--- src/rtl/imem_load_ctrl.sv ---
// Instruction-memory port sequencer: shares the program memory between CPU fetch and a
// UART byte-stream download that rebuilds the program from address 0, then restarts the CPU.
module imem_load_ctrl #(
  parameter int ADDR_W       = 14,
  parameter int TIMEOUT      = 100000,
  parameter int DRAIN_CYCLES = 2
) (
  input  logic              clk,
  input  logic              rst,
  input  logic              load_req,
  input  logic              rx_valid,
  input  logic [7:0]        rx_data,
  input  logic [ADDR_W-1:0] fetch_addr,
  output logic [ADDR_W-1:0] mem_addr,
  output logic [31:0]       mem_wdata,
  output logic              mem_we,
  output logic              cpu_hold,
  output logic              cpu_restart,
  output logic              loading,
  output logic [ADDR_W:0]   word_count,
  output logic              overflow
);

  localparam int TW = (TIMEOUT > 2) ? $clog2(TIMEOUT) : 1;
  localparam int DW = (DRAIN_CYCLES > 2) ? $clog2(DRAIN_CYCLES) : 1;
  localparam logic [TW-1:0] TIMER_LAST = TW'(TIMEOUT - 1);
  localparam logic [DW-1:0] DRAIN_LAST = DW'(DRAIN_CYCLES - 1);

  typedef enum logic [2:0] {
    ST_RUN     = 3'd0,
    ST_DRAIN   = 3'd1,
    ST_LOAD    = 3'd2,
    ST_FLUSH   = 3'd3,
    ST_RESTART = 3'd4
  } state_t;

  state_t            state_q, state_d;
  logic [ADDR_W-1:0] waddr_q, waddr_d;
  logic [31:0]       mem_wdata_q, mem_wdata_d;
  logic              mem_we_q, mem_we_d;
  logic              cpu_hold_q, cpu_hold_d;
  logic              cpu_restart_q, cpu_restart_d;
  logic [ADDR_W:0]   word_count_q, word_count_d;
  logic              overflow_q, overflow_d;
  logic [1:0]        byte_idx_q, byte_idx_d;
  logic [31:0]       word_q, word_d;
  logic [TW-1:0]     timer_q, timer_d;
  logic [DW-1:0]     drain_cnt_q, drain_cnt_d;
  logic              got_byte_q, got_byte_d;
  logic              load_req_q, load_req_d;
  logic              commit_s;
  logic [31:0]       commit_word_s;

  // Next-state and next-output computation for the whole sequencer.
  always_comb begin
    state_d       = state_q;
    waddr_d       = waddr_q;
    mem_wdata_d   = mem_wdata_q;
    mem_we_d      = 1'b0;
    cpu_restart_d = 1'b0;
    word_count_d  = word_count_q;
    overflow_d    = overflow_q;
    byte_idx_d    = byte_idx_q;
    word_d        = word_q;
    timer_d       = timer_q;
    drain_cnt_d   = drain_cnt_q;
    got_byte_d    = got_byte_q;
    load_req_d    = load_req;
    commit_s      = 1'b0;
    commit_word_s = 32'h0000_0000;

    case (state_q)
      ST_RUN: begin
        if (load_req && !load_req_q) begin
          state_d      = ST_DRAIN;
          word_count_d = '0;
          overflow_d   = 1'b0;
          byte_idx_d   = 2'd0;
          word_d       = 32'h0000_0000;
          timer_d      = '0;
          drain_cnt_d  = '0;
          got_byte_d   = 1'b0;
        end else begin
          state_d = ST_RUN;
        end
      end
      ST_DRAIN: begin
        if (drain_cnt_q == DRAIN_LAST) begin
          state_d = ST_LOAD;
        end else begin
          drain_cnt_d = drain_cnt_q + DW'(1);
        end
      end
      ST_LOAD: begin
        if (rx_valid) begin
          got_byte_d = 1'b1;
          timer_d    = '0;
          byte_idx_d = byte_idx_q + 2'd1;
          if (byte_idx_q == 2'd3) begin
            commit_s      = 1'b1;
            commit_word_s = {rx_data, word_q[23:0]};
            word_d        = 32'h0000_0000;
          end else begin
            word_d[{byte_idx_q, 3'b000} +: 8] = rx_data;
          end
        end else if (got_byte_q) begin
          timer_d = timer_q + TW'(1);
        end else begin
          timer_d = timer_q;
        end
        // A byte coinciding with terminal count keeps the download alive.
        if (!load_req || (!rx_valid && got_byte_q && timer_q == TIMER_LAST)) begin
          state_d = ST_FLUSH;
          if (byte_idx_d != 2'd0) begin
            commit_s      = 1'b1;
            commit_word_s = word_d;
            byte_idx_d    = 2'd0;
            word_d        = 32'h0000_0000;
          end else begin
            commit_s = commit_s;
          end
        end else begin
          state_d = ST_LOAD;
        end
      end
      ST_FLUSH: begin
        state_d       = ST_RESTART;
        cpu_restart_d = 1'b1;
      end
      ST_RESTART: begin
        state_d = ST_RUN;
      end
      default: begin
        state_d = ST_RUN;
      end
    endcase

    // Word count saturates at full memory; further words only raise overflow.
    if (commit_s) begin
      if (word_count_q[ADDR_W]) begin
        overflow_d = 1'b1;
      end else begin
        mem_we_d     = 1'b1;
        mem_wdata_d  = commit_word_s;
        waddr_d      = word_count_q[ADDR_W-1:0];
        word_count_d = word_count_q + (ADDR_W+1)'(1);
      end
    end else begin
      mem_we_d = 1'b0;
    end

    cpu_hold_d = (state_d != ST_RUN);
  end

  // State and registered outputs.
  always_ff @(posedge clk or negedge rst) begin
    if (!rst) begin
      state_q       <= ST_RUN;
      waddr_q       <= '0;
      mem_wdata_q   <= 32'h0000_0000;
      mem_we_q      <= 1'b0;
      cpu_hold_q    <= 1'b0;
      cpu_restart_q <= 1'b0;
      word_count_q  <= '0;
      overflow_q    <= 1'b0;
      byte_idx_q    <= 2'd0;
      word_q        <= 32'h0000_0000;
      timer_q       <= '0;
      drain_cnt_q   <= '0;
      got_byte_q    <= 1'b0;
      load_req_q    <= 1'b0;
    end else begin
      state_q       <= state_d;
      waddr_q       <= waddr_d;
      mem_wdata_q   <= mem_wdata_d;
      mem_we_q      <= mem_we_d;
      cpu_hold_q    <= cpu_hold_d;
      cpu_restart_q <= cpu_restart_d;
      word_count_q  <= word_count_d;
      overflow_q    <= overflow_d;
      byte_idx_q    <= byte_idx_d;
      word_q        <= word_d;
      timer_q       <= timer_d;
      drain_cnt_q   <= drain_cnt_d;
      got_byte_q    <= got_byte_d;
      load_req_q    <= load_req_d;
    end
  end

  // Fetch owns the address with zero latency while running.
  assign mem_addr    = (state_q == ST_RUN) ? fetch_addr : waddr_q;
  assign mem_wdata   = mem_wdata_q;
  assign mem_we      = mem_we_q;
  assign cpu_hold    = cpu_hold_q;
  assign cpu_restart = cpu_restart_q;
  assign loading     = (state_q != ST_RUN);
  assign word_count  = word_count_q;
  assign overflow    = overflow_q;

endmodule
--- config.mk ---
export PLATFORM = asap7
export DESIGN_NAME = imem_load_ctrl
export DESIGN_NICKNAME = d
export VERILOG_FILES = /design/src/rtl/imem_load_ctrl.sv
export SDC_FILE = /design/constraint.sdc
export NUM_CORES = 1
export LEC_CHECK = 0
export BUFFER_PORTS_ARGS = -buffer_cell BUFx2_ASAP7_75t_R
export CAP_MARGIN = 20
export CORE_ASPECT_RATIO = 1.1
export CORE_MARGIN = 1
export CORE_UTILIZATION = 35
export CORNER = WC
export DETAILED_ROUTE_END_ITERATION = 12
export PLACE_DENSITY_LB_ADDON = 0.2
export REMOVE_ABC_BUFFERS = 1
export SETUP_SLACK_MARGIN = 20.0
export SYNTH_ARGS = -nofsm -noshare
export SYNTH_HDL_FRONTEND = slang
export SYNTH_SLANG_ARGS = --single-unit
--- constraint.sdc ---
# times in ps, capacitances in fF
create_clock -name clk -period 628 [get_ports clk]
set_clock_uncertainty 10 [all_clocks]
set_input_delay 94.2 -clock clk [delete_from_list [all_inputs] [get_ports clk]]
set_output_delay 94.2 -clock clk [all_outputs]
set_load 1 [all_outputs]
# Word level (Yosys, flattened, before mapping)
# Index checks and enable logic that the tools add are counted.
# word_totals
reg_bits	122
inputBits	26
out_inout_bits	66
elab_cells	96
# op_classes
add_sub_neg	5
eq_ne	8
shifts	2
mux	48
n_bitwise	1
n_reduce_logical	18
# ops
operator	n
2-to-1 mux 32 bit	10
case mux 32 bit (2 select lines)	1
2-to-1 mux 15 bit	4
2-to-1 mux 17 bit	3
case mux 17 bit (2 select lines)	1
bitwise mux 32 bit	1
variable shift 8 x 7 -> 32 bit, first input constant	1
variable part select 8 x 7 -> 32 bit	1
adder 17 x 1 -> 17 bit, second input constant	1
== test 17 bit, second input constant	1
2-to-1 mux 1 bit	17
adder 15 x 1 -> 15 bit, second input constant	1
2-to-1 mux 14 bit	1
case mux 3 bit (4 select lines)	1
2-to-1 mux 2 bit	5
negator 5 -> 7 bit	1
== test 3 x 2 -> 1 bit, second input constant	2
AND reduction 2 bit	3
AND reduction 3 bit	2
nonzero test 2 bit	3
nonzero test 3 bit	2
inequality test 2 bit, second input constant	2
case mux 1 bit (2 select lines)	2
case mux 2 bit (2 select lines)	1
other kinds (11)	15

# Depth between registers and ports, before layout
# Gate-level depths: netlist of run 1.
# depth
depth_word	8
mapped_depth	10
mapped_depth_nobuf	7

# Worst setup path after synthesis of run 1
# Ideal clock, no wire load.
# synth_path
path_kind	register -> register
startpoint	reg timer_q[12]
endpoint	reg word_count_q[7], in the netlist word_count[7]
setup_time_ps	39.5
arrival_time_ps	449.5
required_ps	578.5
setup_slack_ps	129.0
path_stages_with_launch	8
n_path_buf	1
period_less_slack_ps	499.0
cell_sequence	DFFASRHQNx1 > AND4x1 > AND5x1 > AO31x2 > AOI21x1 > BUFx2 > OR4x1 > OAI21x1
# synth_via
elab_chain_cells	6
# synth_lines
item	line	source
start, declared	47	logic [TW-1:0] timer_q, timer_d;
start signal, assigned	183	timer_q <= timer_d;
== test 17 bit	112	if (!load_req || (!rx_valid && got_byte_q && timer_q == TIMER_LAST)) begin
logical AND 1 bit	112	
logical OR 1 bit	112	
2-to-1 mux 1 bit	112	
2-to-1 mux 1 bit	72	case (state_q)
2-to-1 mux 15 bit	139	if (commit_s) begin
via word_count_d[7]	43	logic [ADDR_W:0] word_count_q, word_count_d;
end signal, assigned	179	word_count_q <= word_count_d;
end, declared	43	
# The timed path passes the listed nets, and every way through them passes these cells.
# A chain may end at the register's enable or synchronous reset.

# Final worst setup path of run 1
# layout_path
startpoint	reg state_q[0]
endpoint	out mem_addr[0]
# layout_via
elab_chain_cells	2
# layout_lines
item	line	source
start, declared	37	state_t state_q, state_d;
start signal, assigned	173	state_q <= state_d;
zero test 3 bit	191	assign mem_addr = (state_q == ST_RUN) ? fetch_addr : waddr_q;
2-to-1 mux 14 bit	191	
end, declared	14	output logic [ADDR_W-1:0] mem_addr,
# No other way between the ends.

==> flow_metrics.tcl, run 1 <==
set metrics [dict create \
    wl_m2_um 837 \
    p_switching_w 0.0002901 \
    place_ws_ps 77.97 \
    p_per_area_mw_per_mm2 6314 \
    critPathCapture "mem_addr[0]" \
    clkPwrFrac_pct 25.4 \
    cellInternalPower_w 0.0004345 \
    htree_num_levels 4 \
    max_freq_mhz 1724 \
    rsz0062_at_grt "false" \
    cp.arrival_ps 476 \
    required_ps 524 \
    cts_buffers 17 \
    globalRouteOverflowTotal 0 \
    cts_tree "built" \
    crit_path_max_fanout 29 \
    drv_slew 0 \
    via_per_inst 6.924 \
    cts_root_buf "BUFx4" \
    finalHoldViolations 0 \
    syn_to_final_growth_pct 20.20 \
    dpl.hpwl_mm 1.352 \
    vdd_drop_max_mv 2.190 \
    dp_cells 946 \
    drt_iter0_drc 222 \
    clkLatencyLatePin_ps 123 \
    die_w_um 17.76 \
    fp.coreArea_um2 267.3 \
    gp_congestion 0.5411 \
    combPwrFrac_pct 40.5 \
    fill_cells 1426 \
    grt_pass1_wl_mm 3.205 \
    crit_path_start "state_q[0]" \
    instances_no_fill 980 \
    dieArea_um2 343.4 \
    relSlewSlack_pct 23.24 \
    r2r-start "timer_q[0]" \
    p_total_w 0.0007257 \
    status "finished, final reports clean" \
    firstDrtPassIters 6 \
    initial_core_util_pct 35.77 \
    cts.sinks 121 \
    regToRegSetupSlack_ps 73 \
    grt_max_degree 74 \
    p_leak_nw 1151 \
    row_count 63 \
    finalCritPeriodShare_pct 92.34 \
    drt_drc_violations_left 0 \
    ios 92 \
    finalInstanceArea_um2 114.9 \
    top_layer_used "M5" \
    seq_area_frac_synth_pct 47.97 \
    ys_warn_count 1 \
    swShare_pct 39.97 \
    syn_area_per_cell_um2 0.1511 \
    syn_area_um2 95.62 \
    synth_cells 633 \
    grt_pass1_vias 6312 \
    cts_buffer_depth 2 \
    wl_mm 1.967 \
    ys_types 36 \
    min_path_type "in -> async" \
    synth_flop_cell "DFFASRHQNx1" \
    place_area_um2 109.3 \
    p_seq_share_pct 34.1 \
    dieHeight_um 19.34 \
    worstReg2RegEnd "word_count[2]" \
    insertedDiodeCount 0 \
    crit_type "reg -> out" \
    nNetsFinal 867 \
    track_usage_pct 7.211 \
    utilization_pct 43.00 \
    m3_length_um 940 \
    reg2regPathDepth 7 \
    wl_m4_um 129 \
    period_needed_ps 579.9 \
    worstSetupEndpointType "output pin" \
    fin_ws_ps 48.10 \
    ys_async_sr_fraction_pct 100.0 \
    post_route_cells_drive_above_1_share_pct 25.53 \
    tightest_slew_ps 245.6 \
    drtAntennaViolNets 0 \
    vias 6786 \
    most-common-layout-cells "121 x DFFASRHQNx1, 121 x TIEHIx1, 105 x BUFx2" \
    wl_per_cell_um 2.007 \
    io_buffers 91 \
    ys_ff_latch 121 \
    setup-violations-final 0 \
    max_cap_viol_count 0 \
    startpoint_type "register" \
    path_clk_slew_ps 23 \
]
-- state kept, by name (all words and copies together), names as in the netlist --
signal and flops:
got_byte_q 1, byte_idx_q 2, timer_q 17, waddr_q 14, mem_wdata 32, load_req_q 1
mem_we 1, word_count 15, state_q 2, word_q 32, cpu_restart 1, drain_cnt_q 1
overflow 1, cpu_hold 1
-- synth_stat cells (all sizes together) (2+ instances only) --
| cell type | instances | area, um2 |
|---|---|---|
| AND5 | 4 | 0.4666 |
| AO22 | 25 | 3.426 |
| OR3 | 16 | 1.400 |
| OAI22 | 50 | 7.290 |
| OA21 | 27 | 2.756 |
| AOI22 | 2 | 0.2916 |
| AO32 | 3 | 0.3499 |
| DFFASRHQN | 121 | 45.87 |
| AO21 | 46 | 4.024 |
| NOR2 | 36 | 3.149 |
| AND2 | 9 | 0.7873 |
| OR2 | 10 | 0.8748 |
| OAI21 | 18 | 2.100 |
| OA211 | 2 | 0.2333 |
| INV | 68 | 3.003 |
| NAND2 | 27 | 2.537 |
| AND3 | 49 | 4.287 |
| OR4 | 9 | 0.9185 |
| XOR2 | 2 | 0.3208 |
| OR5 | 5 | 0.5832 |
| AOI21 | 44 | 5.132 |
| BUF | 47 | 4.024 |
| AND4 | 6 | 0.6124 |
-- layout make-up --
cell class / count / area, um2 / share of cell area (%)
Timing Repair Buffer: 116 / 8.967 / 7.802
Clock inverter: 15 / 2.056 / 1.789
Inverter: 68 / 3.003 / 2.613
Tie cell: 121 / 5.293 / 4.605
Tap cell: 126 / 3.674 / 3.197
Clock buffer: 17 / 3.368 / 2.930
Sequential cell: 121 / 45.87 / 39.91
Multi-Input combinational cell: 396 / 42.70 / 37.16
-- power by group through the flow --
stage	clock network (W)	registers, W	logic [W]
floorplan	0	0.000259	0.000203
global placement	0	0.000251	0.000295
detailed placement	0	0.000251	0.000296
CTS	0.000187	0.000248	0.000297
global route	0.000194	0.000251	0.000314
finish	0.000184	0.000247	0.000294
-- per-layer routing --
metal | global-route usage [%] | up-vias
M1 | - | 2524
M6 | 0 | 0
M7 | 0 | -
M4 | 1.832 | 61
M3 | 13.85 | 302
M5 | 2.130 | 0
M2 | 17.57 | 3899
-- worst min path at each step --
| stage | endpoint | startpoint | cells after the start | slack, ps |
|---|---|---|---|---|
| 2_1_floorplan | byte_idx_q[0] | rst | 0 | 56 |
| 3_3_place_gp | mem_wdata[26] | mem_wdata[26] | 1 | 74 |
| 3_5_place_dp | mem_wdata[26] | mem_wdata[26] | 1 | 75 |
| 4_1_cts | word_q[10] | rst | 1 | 5 |
| 5_1_grt | word_q[10] | rst | 1 | 3 |
| 6_report | word_q[10] | rst | 1 | 0.06 |
-- worst max-delay path, stage by stage (launching register included) --
cell and delay [ps]:
DFFASRHQNx1 100, BUFx2 55, AND3x1 47, BUFx6f 51, NOR2x1 27, AO21x1 35
BUFx2 30
-- logic make-up (layout without fill, tap and decap cells) --
kind of cell    count (synthesis)  in the layout  share of synthesized area [%]
compound gates                221            221                          27.63
xor+xnor                        3              3                         0.5032
buf+inv                       115            216                          7.350
flops                         121            121                          47.97
other cells                     1            121                        0.04575
simple gates                  172            172                          16.50
-- what timing repair did --
action	CTS	global route
cloned	0	0
hold endpoints to repair	1	0
resized for setup	2	2
setup endpoints to repair	14	14
hold buffers	2	0
setup buffers	0	0
-- per-stage QoR --
stage | TNS, ps | hold slack, ps
after global placement | 0 | 74.27
after CTS | 0 | 5.349
after detailed placement | 0 | 75.02
after global routing | 0 | 3.098
final | 0 | 0.05830
after floorplan | -16047 | 55.95
Note: power is estimated with default switching activity, not from simulation.
==> run 2, diff against run 1 <==
CORE_UTILIZATION = 30   (was 35)
==> flow_metrics.tcl, run 2 (synthesis gave the netlist of run 1 again) <==
set metrics [dict create \
    vias 6828 \
    grt_pass1_wl_mm 3.275 \
    grtUsagem2_pct 15.61 \
    dp_cells 960 \
    grtUsagem4_pct 1.789 \
    cp_common_cell "BUFx2" \
    cts_buffer_depth 2 \
    worstReg2RegEnd "word_count[8]" \
    rsz0062_at_grt "false" \
    regToRegSetupSlack_ps 72 \
    cts_tree "built" \
    r2r-start "timer_q[0]" \
    dpl.hpwl_mm 1.448 \
    die_w_um 19.02 \
    slowest_delay_ps 99 \
    relSlewSlack_pct 21.87 \
    cts.sinks 121 \
    drt_iter0_drc 154 \
    status "finished, final reports clean" \
    setup-violations-final 0 \
    dieHeight_um 20.72 \
    fp.coreArea_um2 315.9 \
    reg2regPathDepth 7 \
    globalRouteOverflowTotal 0 \
    finalCritPeriodShare_pct 92.71 \
    gp_congestion 0.5365 \
    cts_root_buf "BUFx4" \
    wl_per_cell_um 2.106 \
    syn_to_final_growth_pct 19.90 \
    drv_slew 0 \
    grt_pass1_vias 6118 \
    io_buffers 91 \
    row_count 69 \
    track_usage_pct 6.510 \
    path_cells "BUFx2 -> AND3x1 -> BUFx6f -> NOR2x1 -> AO21x1 -> BUFx2" \
    min_path_type "in -> async" \
    ios 92 \
    dieArea_um2 394.2 \
    crit_type "reg -> out" \
    initial_core_util_pct 30.27 \
    most-common-layout-cells "121 x DFFASRHQNx1, 121 x TIEHIx1, 110 x BUFx2" \
    vdd_drop_max_mv 2.285 \
    via_per_inst 6.897 \
    crit_path_top_delay_cell "DFFASRHQNx1" \
    nNetsFinal 870 \
    clkLatencyLatePin_ps 125 \
    worstSetupEndpointType "output pin" \
    p_per_area_mw_per_mm2 6333 \
    post_route_cells_drive_above_1_share_pct 25.35 \
    tightest_slew_ps 250.0 \
    use_m3_pct 12.49 \
    crit_family "buffers and inverters" \
    insertedDiodeCount 0 \
    tns_ps 0 \
    top_usage_layer "M2" \
    period_needed_ps 582.2 \
    max_cap_viol_count 0 \
    grt_max_degree 64 \
    startpoint_type "register" \
    max_freq_mhz 1718 \
    firstDrtPassIters 3 \
    wl_mm 2.085 \
    required_ps 524 \
    instances_no_fill 990 \
    htree_num_levels 4 \
    path_clk_slew_ps 20 \
    finalHoldViolations 0 \
    p_leak_nw 1152 \
    drtAntennaViolNets 0 \
    cts_buffers 17 \
    worst-path-buf-inv 3 \
    cp.arrival_ps 478 \
    crit_path_max_fanout 29 \
    drt_drc_violations_left 0 \
    p_total_w 0.0007260 \
]
[run 2: how the worst max path moves through the flow]
stage / slack (ps) / end / cells after the start / startpoint
6_report: 46 / mem_addr[0] / 6 / state_q[0]
5_1_grt: 20 / mem_addr[0] / 6 / state_q[0]
4_1_cts: 27 / mem_addr[10] / 6 / state_q[0]
3_5_place_dp: 74 / word_count[2] / 7 / timer_q[0]
3_3_place_gp: 82 / word_count[2] / 7 / timer_q[0]
2_1_floorplan: -298 / mem_wdata[10] / 6 / byte_idx_q[1]
[run 2: final cells by class]
| class | instances | area [um2] |
|---|---|---|
| clock inverter | 2 | 0.1458 |
| sequential | 121 | 45.87 |
| clock buffer | 25 | 4.520 |
| tie | 121 | 5.293 |
| timing repair buffer | 119 | 9.083 |
| tap | 138 | 4.024 |
| inverter | 68 | 3.003 |
| fill | 1615 | 201.2 |
| multi-input combinational | 396 | 42.70 |
[run 2: report_power, final]
part	internal, W	switching (W)
Clock	0.000115	0.0000678
Sequential	0.000207	0.0000404
Combinational	0.000128	0.000166
Total	0.000451	0.000274
[run 2: timing repair]
action / CTS / global route
setup endpoints to repair: 14 / 14
hold buffers: 3 / 0
setup buffers: 0 / 0
pin swaps: 0 / 0
hold endpoints to repair: 10 / 0
gates resized for setup: 2 / 3
[run 2: through the flow]
stage                     hold WS [ps]  util, %  worst slack, ps  cell area [um2]
after floorplan                  55.95        -           -298.1            96.84
after global placement           75.47    34.72            81.71            109.7
after detailed placement         75.62    34.72            73.67            109.7
after CTS                        15.29    36.28            26.62            114.6
after global routing             5.739    36.29            20.35            114.6
final                            9.042    36.29            45.78            114.6
[run 2: per-layer routing]
layer  routed length, um  up-vias
M2                   889     3935
M6                     0        0
M5                    65        0
M3                   997      297
M4                   133       71
M7                     0        -
M1                     -     2525
==> run 3, diff against run 2 <==
CORE_UTILIZATION = 50   (was 30)
==> flow_metrics.tcl, run 3 (synthesis gave the netlist of run 1 again) <==
set metrics [dict create \
    p_switching_w 0.0002806 \
    drt_iter0_drc 177 \
    dpl.hpwl_mm 1.331 \
    post_route_cells_drive_above_1_share_pct 25.70 \
    cp_common_cell "BUFx2" \
    die_w_um 15.19 \
    row_count 53 \
    fin_ws_ps 49.89 \
    cp.arrival_ps 474 \
    grt_pass1_wl_mm 3.083 \
    min_path_type "in -> async" \
    drt_drc_violations_left 0 \
    io_buffers 91 \
    max_freq_mhz 1730 \
    worstSetupEndpointType "output pin" \
    clkPwrFrac_pct 26.6 \
    slowest_delay_ps 99 \
    dieArea_um2 250.6 \
    via_per_inst 7.059 \
    clkLatencyLatePin_ps 123 \
    vdd_drop_max_mv 2.490 \
    wl_mm 1.891 \
    gp_congestion 0.5791 \
    p_per_area_mw_per_mm2 6479 \
    swShare_pct 37.93 \
    insertedDiodeCount 0 \
    dieHeight_um 16.50 \
    required_ps 524 \
    relSlewSlack_pct 11.54 \
    crit_type "reg -> out" \
    grt_pass1_vias 6407 \
    vias 6791 \
    cts_buffer_depth 2 \
    firstDrtPassIters 4 \
    place_ws_ps 57.15 \
    crit_path_max_fanout 29 \
    tightest_slew_ps 283.1 \
    p_leak_nw 1159 \
    fp.coreArea_um2 187.8 \
    setup-violations-final 0 \
    htree_num_levels 4 \
    finalHoldViolations 0 \
    drtAntennaViolNets 0 \
    p_seq_share_pct 33.5 \
    most-common-layout-cells "121 x DFFASRHQNx1, 121 x TIEHIx1, 110 x BUFx2" \
    period_needed_ps 578.1 \
    max_cap_viol_count 0 \
    track_usage_pct 9.444 \
    nNetsFinal 869 \
    initial_core_util_pct 50.92 \
    p_total_w 0.0007397 \
    crit_path_top_delay_cell "DFFASRHQNx1" \
    cts.sinks 121 \
    globalRouteOverflowTotal 0 \
    fill_cells 984 \
    status "finished, final reports clean" \
    syn_to_final_growth_pct 19.41 \
    finalCritPeriodShare_pct 92.05 \
    startpoint_type "register" \
    cts_root_buf "BUFx4" \
    holdWs_ps 21.30 \
    grt_max_degree 75 \
    drv_slew 0 \
    ios 92 \
    wl_per_cell_um 1.966 \
    cts_buffers 17 \
    path_cells "BUFx2 -> AND3x1 -> BUFx6f -> NOR2x1 -> AO21x1 -> BUFx2" \
    path_clk_slew_ps 21 \
    rsz0062_at_grt "false" \
    cellInternalPower_w 0.0004580 \
    combPwrFrac_pct 39.9 \
    cts_tree "built" \
]
run 3: timing repair:
action,CTS,global route
setup endpoints to repair,14,14
hold endpoints to repair,1,21
setup buffers,0,0
gates resized for setup,1,3
hold buffers,2,1
run 3: through the flow:
stage	cell area, um2	utilization [%]	cells	TNS, ps
finish	114.2	60.80	962	0
detailed placement	108.6	57.85	927	0
global placement	108.6	57.85	927	0
global route	114.2	60.80	962	0
CTS	114.1	60.74	961	0
floorplan	96.84	-	706	-16047
run 3: path summary, 6_finish.rpt:
check                         startpoint       endpoint  slack (ps)  cells after the start
max in group asynchronous            rst    timer_q[16]         403                      3
max reg2reg                   timer_q[2]  word_count[8]          63                      7
min reg2reg                mem_wdata[25]  mem_wdata[25]          75                      1
min                                  rst     word_q[10]          21                      2
min in group clk                load_req     load_req_q          25                      3
max                           state_q[0]    mem_addr[2]          50                      6
run 3: power by group through the flow:
stage / Sequential (W) / Clock [W] / Combinational, W
final: 0.000248 / 0.000197 / 0.000295
after CTS: 0.000248 / 0.000199 / 0.000296
after global routing: 0.000251 / 0.000205 / 0.000313
after detailed placement: 0.000251 / 0 / 0.000294
after global placement: 0.000249 / 0 / 0.000291
after floorplan: 0.000259 / 0 / 0.000203
run 3: critical path: cells and delay by family (launching register included):
kind            cells  cell delay (ps)
compound gates      1               35
buf+inv             3              136
flops               1               99
simple gates        2               74
run 3: area by class of cell:
| type | instances | area [um2] | share of cell area (%) |
|---|---|---|---|
| clock inverter | 8 | 0.6707 | 0.5874 |
| multi-input combinational | 396 | 42.70 | 37.40 |
| timing repair buffer | 118 | 8.938 | 7.828 |
| inverter | 68 | 3.003 | 2.631 |
| sequential | 121 | 45.87 | 40.17 |
| tap | 106 | 3.091 | 2.707 |
| tie | 121 | 5.293 | 4.635 |
| clock buffer | 24 | 4.607 | 4.035 |
run 3: per-layer routing:
layer | GRT usage, % | wire (um) | vias up
M1 | - | - | 2528
M2 | 21.40 | 673 | 3771
M3 | 19.02 | 941 | 428
M4 | 3.043 | 204 | 64
M5 | 2.893 | 73 | 0
M6 | 0 | 0 | 0
M7 | 0 | 0 | -
